`src/rtl/iq_int_param.sv`:
```
// iq_int_param: parametrised integer issue queue between dispatch (DU) and the integer issue unit (IU).
// Entries are held in age order at indices 0..count-1, with index 0 the oldest.
// CDB broadcasts wake the entries' sources. Each cycle one entry is selected: the oldest ready JR if
// there is one, otherwise the oldest ready entry. An issue collapses the hole in a single cycle.
// A selective flush removes every entry at or younger than the flushing ROB tag.
//
// Optional feature: define IQ_INT_WAKEUP_BYPASS_EN to wake a dispatching entry's sources from the
// CDB broadcast in the same cycle. Without the macro the DU rdy bits are stored verbatim.
//
// Ports:
//   clk, reset                        posedge clock, synchronous active-high reset
//   du_w_*                            dispatch write (payload, rs/rt pid+rdy, rob tag, jr)
//   iq_full                           no free entry (registered state only)
//   cdb_flush, cdb_rob_tag, rob_r_ptr selective flush request and ROB head for age compare
//   cdb_reg_wr, cdb_rd_pid            CDB wakeup broadcast
//   iq_rdy, iq_r_*                    selected entry (combinational on registered state)
//   iu_r_en                           IU takes the selected entry this cycle
module iq_int_param #(
    parameter int unsigned DEPTH     = 8,
    parameter int unsigned PAYLOAD_W = 32,
    parameter int unsigned PID_W     = 6,
    parameter int unsigned ROB_TAG_W = 5,
    parameter int unsigned CNT_W     = $clog2(DEPTH + 1)
) (
    input  logic                 clk,
    input  logic                 reset,
    input  logic                 du_w_en,
    input  logic [PAYLOAD_W-1:0] du_w_payload,
    input  logic [PID_W-1:0]     du_w_rs_pid,
    input  logic                 du_w_rs_rdy,
    input  logic [PID_W-1:0]     du_w_rt_pid,
    input  logic                 du_w_rt_rdy,
    input  logic [ROB_TAG_W-1:0] du_w_rob_tag,
    input  logic                 du_w_jr,
    output logic                 iq_full,
    input  logic                 cdb_flush,
    input  logic [ROB_TAG_W-1:0] cdb_rob_tag,
    input  logic [ROB_TAG_W-1:0] rob_r_ptr,
    input  logic                 cdb_reg_wr,
    input  logic [PID_W-1:0]     cdb_rd_pid,
    output logic                 iq_rdy,
    output logic [PAYLOAD_W-1:0] iq_r_payload,
    output logic [PID_W-1:0]     iq_r_rs_pid,
    output logic [PID_W-1:0]     iq_r_rt_pid,
    output logic [ROB_TAG_W-1:0] iq_r_rob_tag,
    output logic                 iq_r_jr,
    input  logic                 iu_r_en
);
    localparam int unsigned SEL_W = (DEPTH > 1) ? $clog2(DEPTH) : 1;

    // Entry storage
    logic                 r_valid   [DEPTH];
    logic [PAYLOAD_W-1:0] r_payload [DEPTH];
    logic [PID_W-1:0]     r_rs_pid  [DEPTH];
    logic                 r_rs_rdy  [DEPTH];
    logic [PID_W-1:0]     r_rt_pid  [DEPTH];
    logic                 r_rt_rdy  [DEPTH];
    logic [ROB_TAG_W-1:0] r_rob_tag [DEPTH];
    logic                 r_jr      [DEPTH];
    logic [CNT_W-1:0]     r_count;

    // Post-wakeup view with an extra all-zero slot at index DEPTH, so the collapse always reads i+1
    logic                 w_valid_wk   [DEPTH+1];
    logic [PAYLOAD_W-1:0] w_payload_wk [DEPTH+1];
    logic [PID_W-1:0]     w_rs_pid_wk  [DEPTH+1];
    logic                 w_rs_rdy_wk  [DEPTH+1];
    logic [PID_W-1:0]     w_rt_pid_wk  [DEPTH+1];
    logic                 w_rt_rdy_wk  [DEPTH+1];
    logic [ROB_TAG_W-1:0] w_rob_tag_wk [DEPTH+1];
    logic                 w_jr_wk      [DEPTH+1];

    // Next-state arrays
    logic                 w_valid_nx   [DEPTH];
    logic [PAYLOAD_W-1:0] w_payload_nx [DEPTH];
    logic [PID_W-1:0]     w_rs_pid_nx  [DEPTH];
    logic                 w_rs_rdy_nx  [DEPTH];
    logic [PID_W-1:0]     w_rt_pid_nx  [DEPTH];
    logic                 w_rt_rdy_nx  [DEPTH];
    logic [ROB_TAG_W-1:0] w_rob_tag_nx [DEPTH];
    logic                 w_jr_nx      [DEPTH];
    logic [CNT_W-1:0]     w_count_nx;

    logic [DEPTH-1:0]     w_ready;
    logic [DEPTH-1:0]     w_kill;
    logic [SEL_W-1:0]     w_sel;
    logic [SEL_W-1:0]     w_sel_jr;
    logic [SEL_W-1:0]     w_sel_any;
    logic                 w_found_jr;
    logic                 w_found_any;
    logic                 w_issue;
    logic                 w_write;
    logic [CNT_W-1:0]     w_wr_idx;
    logic [CNT_W-1:0]     w_surv_cnt;
    logic [ROB_TAG_W-1:0] w_flush_age;
    logic                 w_new_rs_rdy;
    logic                 w_new_rt_rdy;

    assign iq_full = (r_count == CNT_W'(DEPTH));

    // Select: lowest-index ready JR first, else lowest-index ready entry, else index 0
    always_comb begin
        w_ready     = '0;
        w_sel_jr    = '0;
        w_sel_any   = '0;
        w_found_jr  = 1'b0;
        w_found_any = 1'b0;
        for (int i = 0; i < DEPTH; i++) begin
            w_ready[i] = r_valid[i] & r_rs_rdy[i] & r_rt_rdy[i];
        end
        for (int i = 0; i < DEPTH; i++) begin
            if (w_ready[i] && r_jr[i] && !w_found_jr) begin
                w_sel_jr   = SEL_W'(i);
                w_found_jr = 1'b1;
            end
            if (w_ready[i] && !w_found_any) begin
                w_sel_any   = SEL_W'(i);
                w_found_any = 1'b1;
            end
        end
        if (w_found_jr) begin
            w_sel = w_sel_jr;
        end else if (w_found_any) begin
            w_sel = w_sel_any;
        end else begin
            w_sel = '0;
        end
    end

    assign iq_rdy       = |w_ready;
    assign iq_r_payload = r_payload[w_sel];
    assign iq_r_rs_pid  = r_rs_pid[w_sel];
    assign iq_r_rt_pid  = r_rt_pid[w_sel];
    assign iq_r_rob_tag = r_rob_tag[w_sel];
    assign iq_r_jr      = r_jr[w_sel];

    assign w_issue  = iu_r_en & iq_rdy;
    assign w_write  = du_w_en & ~iq_full;
    // Slot freed by a same-cycle issue is reused by the write
    assign w_wr_idx = w_issue ? (r_count - CNT_W'(1)) : r_count;

    // Age relative to the ROB head; an entry at or younger than the flushing tag is killed
    always_comb begin
        w_flush_age = ROB_TAG_W'(cdb_rob_tag - rob_r_ptr);
        w_kill      = '0;
        w_surv_cnt  = '0;
        for (int i = 0; i < DEPTH; i++) begin
            w_kill[i]  = (ROB_TAG_W'(r_rob_tag[i] - rob_r_ptr) >= w_flush_age);
            w_surv_cnt = w_surv_cnt + CNT_W'(r_valid[i] & ~w_kill[i]);
        end
    end

    // CDB wakeup applied to every valid entry
    always_comb begin
        for (int i = 0; i < DEPTH; i++) begin
            w_valid_wk[i]   = r_valid[i];
            w_payload_wk[i] = r_payload[i];
            w_rs_pid_wk[i]  = r_rs_pid[i];
            w_rt_pid_wk[i]  = r_rt_pid[i];
            w_rob_tag_wk[i] = r_rob_tag[i];
            w_jr_wk[i]      = r_jr[i];
            w_rs_rdy_wk[i]  = r_rs_rdy[i] | (cdb_reg_wr & r_valid[i] & (r_rs_pid[i] == cdb_rd_pid));
            w_rt_rdy_wk[i]  = r_rt_rdy[i] | (cdb_reg_wr & r_valid[i] & (r_rt_pid[i] == cdb_rd_pid));
        end
        w_valid_wk[DEPTH]   = 1'b0;
        w_payload_wk[DEPTH] = '0;
        w_rs_pid_wk[DEPTH]  = '0;
        w_rs_rdy_wk[DEPTH]  = 1'b0;
        w_rt_pid_wk[DEPTH]  = '0;
        w_rt_rdy_wk[DEPTH]  = 1'b0;
        w_rob_tag_wk[DEPTH] = '0;
        w_jr_wk[DEPTH]      = 1'b0;
    end

    // Ready bits of the dispatching entry
    always_comb begin
`ifdef IQ_INT_WAKEUP_BYPASS_EN
        w_new_rs_rdy = du_w_rs_rdy | (cdb_reg_wr & (du_w_rs_pid == cdb_rd_pid));
        w_new_rt_rdy = du_w_rt_rdy | (cdb_reg_wr & (du_w_rt_pid == cdb_rd_pid));
`else
        w_new_rs_rdy = du_w_rs_rdy;
        w_new_rt_rdy = du_w_rt_rdy;
`endif
    end

    // Next state: flush truncates to the surviving prefix; otherwise collapse, then append
    always_comb begin
        w_valid_nx   = r_valid;
        w_payload_nx = r_payload;
        w_rs_pid_nx  = r_rs_pid;
        w_rs_rdy_nx  = r_rs_rdy;
        w_rt_pid_nx  = r_rt_pid;
        w_rt_rdy_nx  = r_rt_rdy;
        w_rob_tag_nx = r_rob_tag;
        w_jr_nx      = r_jr;
        w_count_nx   = r_count;
        if (cdb_flush) begin
            for (int i = 0; i < DEPTH; i++) begin
                if (w_kill[i]) begin
                    w_valid_nx[i]   = 1'b0;
                    w_payload_nx[i] = '0;
                    w_rs_pid_nx[i]  = '0;
                    w_rs_rdy_nx[i]  = 1'b0;
                    w_rt_pid_nx[i]  = '0;
                    w_rt_rdy_nx[i]  = 1'b0;
                    w_rob_tag_nx[i] = '0;
                    w_jr_nx[i]      = 1'b0;
                end
            end
            w_count_nx = w_surv_cnt;
        end else begin
            for (int i = 0; i < DEPTH; i++) begin
                if (w_issue && (i >= int'(w_sel))) begin
                    w_valid_nx[i]   = w_valid_wk[i+1];
                    w_payload_nx[i] = w_payload_wk[i+1];
                    w_rs_pid_nx[i]  = w_rs_pid_wk[i+1];
                    w_rs_rdy_nx[i]  = w_rs_rdy_wk[i+1];
                    w_rt_pid_nx[i]  = w_rt_pid_wk[i+1];
                    w_rt_rdy_nx[i]  = w_rt_rdy_wk[i+1];
                    w_rob_tag_nx[i] = w_rob_tag_wk[i+1];
                    w_jr_nx[i]      = w_jr_wk[i+1];
                end else begin
                    w_valid_nx[i]   = w_valid_wk[i];
                    w_payload_nx[i] = w_payload_wk[i];
                    w_rs_pid_nx[i]  = w_rs_pid_wk[i];
                    w_rs_rdy_nx[i]  = w_rs_rdy_wk[i];
                    w_rt_pid_nx[i]  = w_rt_pid_wk[i];
                    w_rt_rdy_nx[i]  = w_rt_rdy_wk[i];
                    w_rob_tag_nx[i] = w_rob_tag_wk[i];
                    w_jr_nx[i]      = w_jr_wk[i];
                end
                if (w_write && (CNT_W'(i) == w_wr_idx)) begin
                    w_valid_nx[i]   = 1'b1;
                    w_payload_nx[i] = du_w_payload;
                    w_rs_pid_nx[i]  = du_w_rs_pid;
                    w_rs_rdy_nx[i]  = w_new_rs_rdy;
                    w_rt_pid_nx[i]  = du_w_rt_pid;
                    w_rt_rdy_nx[i]  = w_new_rt_rdy;
                    w_rob_tag_nx[i] = du_w_rob_tag;
                    w_jr_nx[i]      = du_w_jr;
                end
            end
            w_count_nx = r_count + CNT_W'(w_write) - CNT_W'(w_issue);
        end
    end

    // State registers
    always_ff @(posedge clk) begin
        if (reset) begin
            for (int i = 0; i < DEPTH; i++) begin
                r_valid[i]   <= 1'b0;
                r_payload[i] <= '0;
                r_rs_pid[i]  <= '0;
                r_rs_rdy[i]  <= 1'b0;
                r_rt_pid[i]  <= '0;
                r_rt_rdy[i]  <= 1'b0;
                r_rob_tag[i] <= '0;
                r_jr[i]      <= 1'b0;
            end
            r_count <= '0;
        end else begin
            r_valid   <= w_valid_nx;
            r_payload <= w_payload_nx;
            r_rs_pid  <= w_rs_pid_nx;
            r_rs_rdy  <= w_rs_rdy_nx;
            r_rt_pid  <= w_rt_pid_nx;
            r_rt_rdy  <= w_rt_rdy_nx;
            r_rob_tag <= w_rob_tag_nx;
            r_jr      <= w_jr_nx;
            r_count   <= w_count_nx;
        end
    end

endmodule
```
`config.mk`:
```
export PLATFORM = ihp-sg13g2
export DESIGN_NAME = iq_int_param
export DESIGN_NICKNAME = d
export VERILOG_FILES = /design/src/rtl/iq_int_param.sv
export SDC_FILE = /design/constraint.sdc
export NUM_CORES = 2
export LEC_CHECK = 0
export BUFFER_PORTS_ARGS = -buffer_cell sg13g2_buf_2
export CAP_MARGIN = 25
export CORE_MARGIN = 30
export CORE_UTILIZATION = 25
export DETAILED_ROUTE_END_ITERATION = 10
export HOLD_SLACK_MARGIN = 0.1
export PLACE_DENSITY = 0.43
export SKIP_CTS_REPAIR_TIMING = 1
export SYNTH_ARGS = -nofsm -noshare
export SYNTH_HDL_FRONTEND = slang
export SYNTH_SLANG_ARGS = --single-unit
export TNS_END_PERCENT = 5
```
`constraint.sdc`:
```
create_clock -name clk -period 4.5 [get_ports clk]
set_clock_uncertainty 0.05 [all_clocks]
set_input_delay 0.45 -clock clk [delete_from_list [all_inputs] [get_ports clk]]
set_output_delay 0.45 -clock clk [all_outputs]
set_load 0.02 [all_outputs]
```
==> impl_results.md <==
- Drt initial violations: 1163
- Root buffer selected by CTS: buf_16
- Port Buffers: 125
- Synth top cells by count: nor2_1 (471), a22oi_1 (439), dfrbpq_1 (428)
- Drt wl/cell: 43.15 um
- Post-synthesis compound-gate area fraction: 0.1353
- Prevailing post-synth register cell: dfrbpq_1
- Final ANT Viol Nets: 0
- Static leakage power: 9522 nW
- Peak supply drop: 3104 uV
- Post-synthesis mux area share: 0.2182
- Register area share after synthesis: 0.4025
- Die span in x: 516.6 um
- Ratio of cells with drive above 1 in the final layout: 0.06424
- Worst setup path class: register to output port
- Crit Path Max Fanout: 8
- Final worst slack: 0.8157 ns
- Post-synthesis xor/xnor area fraction: 0.04040
- CP bufs+invs: 3
- FF/Latch Area: 20970 um^2
- CP Data Arrival Time: 3.18 ns
- Via density: 6.643
- Hold Vio Cnt, Final: 0
- Status: finished clean
- Multi-input gate area: 26990 um^2
- Worst EP required: 4.00 ns
- Syn_area_per_cell: 16.96 um^2
- Vias in the first global route: 24800
- CP Launch Type: register
- Post-synthesis register bit count: 428
- Initial antenna violation count: 1
- Largest net degree at the start of global routing: 9
- First-pass GRT wire length: 217.0 mm
- DRT Pass-1 Iters: 5
- Overall power: 9.248 mW
- H-tree levels: 3
- Die area: 266800 um^2
- Die height: 516.6 um
- Slew Viols, Final: 0
- Pwr per Cell Area: 159.5 nW/um^2
- CORE AREA: 206800 um^2
- Yosys cell types: 38
- Cell Area, Synth: 52110 um^2
- Syn. warnings: 1
- Final worst path period share: 0.8187
- Fillers: 13970
- Core Rows: 120
- Final min period: 3.684 ns
- Routed WL: 153.1 mm
- Largest cells by area after synthesis: dfrbpq_1 (40%), mux2_1 (14%), a22oi_1 (9.1%)
- Class of the worst hold path: register to register
- Worst stage delay on the critical path: 0.51 ns
- Remaining DRCs: 0
- Starting Density: 0.2519
- Critical path cell sequence: nand3_1 -> nand2_1 -> or2_1 -> nor3_1 -> a221oi_1 -> o21ai_1 -> buf_1 -> buf_1 -> mux4_1 -> mux2_1 -> buf_2
- Fin util: 0.2802
- # setup viols final: 0
- Vias: 23580
- Max-cap violations: 0
- Top cell by count, worst path: buf_1
- Setup TNS: 0 ns
- CP endpoint kind: output port
- Top cell type's share of synthesized area: 0.4025
- Max-fanout violation count: 0
- Gr ovfl total: 0
- Latest clock arrival within the worst-skew pair: 0.31 ns
- Setup WS pre-CTS: 0.8691 ns
- Crit-path leading delay family: buffers and inverters
- GRT Resource Usage Total: 0.07277
- # Taps: 0
- DP Area: 55010 um^2
- Post-synthesis simple-gate area fraction: 0.1238
- Inserted Clock Buffers: 63
- Area Growth Syn to Fin: 11.24%
- Max Clk Rate: 271.4 MHz
- CTS max path bufs: 3
- Reg clk slew, reported paths: 0.03 ns
- Worst-margin pin slew: 0.9269 ns
- Largest area contributor in the netlist: dfrbpq_1
- Post-Syn Instances: 3072
- CTS tree: done
- Post-DP HPWL: 119.0 mm
- Slowest cell on crit path: o21ai_1
- Sink Count: 428
- Final #Nets: 3622
- # IOs: 126
- Diodes inserted: 0
- RSZ-0062 raised after global routing: false
- Most numerous cell in the Yosys netlist: nor2_1
- Placer congestion estimate: 0.4855
- Normalized max-slew margin: 0.6303
- Largest family of logic cells by synthesized area: multiplexers
- Final Cell Area: 57970 um^2
## stage by stage
stage	std cells	hold slack, ns
detailed placement	3483	0.2628
global route	3549	0.2716
CTS	3549	0.2543
floorplan	3499	0.2420
global placement	3483	0.2616
finish	3549	0.2689
## path summary, 6_finish.rpt
check                       from          endpoint  cells past startpoint  slack [ns]
hold reg to reg   r_payload[232]    r_payload[232]                      2        0.27
hold / removal    r_payload[232]    r_payload[232]                      2        0.27
setup / recovery     r_rt_rdy[6]  iq_r_payload[29]                     11        0.82
setup reg to reg     r_rt_rdy[6]     r_payload[43]                     14        1.05
## worst reg2reg max path, delay by kind of cell (launching register included)
family | cells | stage delay (ns)
buffers and inverters | 3 | 1.00
AOI/OAI and AO/OA | 5 | 1.30
DFF | 1 | 0.26
and+or+nand+nor | 6 | 0.73
## cell families (layout without fill, tap and decap cells)
kind of cell / count (synthesis) / after routing
flops: 428 / 428
xor+xnor: 145 / 145
simple gates: 795 / 795
buf+inv: 529 / 579
mux: 511 / 511
compound gates: 663 / 663
other cells: 1 / 428
## sequential cells by signal (all words and copies together) (netlist names)
| name | count |
|---|---|
| r_count | 4 |
| r_rt_rdy | 8 |
| r_valid | 8 |
| r_rs_pid | 48 |
| r_rob_tag | 40 |
| r_rs_rdy | 8 |
| r_jr | 8 |
| r_rt_pid | 48 |
| r_payload | 256 |
## cells in the final DEF (no fill, tap or decap), types with 5 or more instances in the layout
master,instances
a221oi_1,27
nand2b_1,38
nor4_2,5
nor2_1,471
a21oi_1,98
xnor2_1,45
nor4_1,21
tiehi,428
inv_1,37
a21o_1,27
nor2b_1,34
buf_2,145
nand2_1,88
a22oi_1,439
nand3_1,27
o21ai_1,70
nand4_1,10
and3_1,11
buf_1,326
xor2_1,100
mux2_1,406
dfrbpq_1,428
buf_16,65
mux4_1,105
or3_1,7
nor3_1,33
or2_1,16
and2_1,20
## layout make-up
cell class / count / share of cell area
Inverter: 38 / 0.003600
Sequential cell: 428 / 0.3617
Tie cell: 428 / 0.05359
Clock inverter: 1 / 0.0001878
Timing Repair Buffer: 475 / 0.06451
Multi-Input combinational cell: 2114 / 0.4655
Clock buffer: 65 / 0.05086
## layer usage
layer	track usage	wire length [um]	vias up
Metal5	0	58	-
Metal3	0.1286	73880	359
Metal2	0.1640	76070	11320
Metal1	-	-	11900
Metal4	0.001394	3116	6
## report_power, final
group          internal [mW]  total, mW  switching, mW
logic                  0.210      0.729          0.518
registers               5.17       5.18        0.00716
clock network           2.10       3.34           1.23
total                   7.48       9.25           1.76
Power figures use the tool's default switching activity.
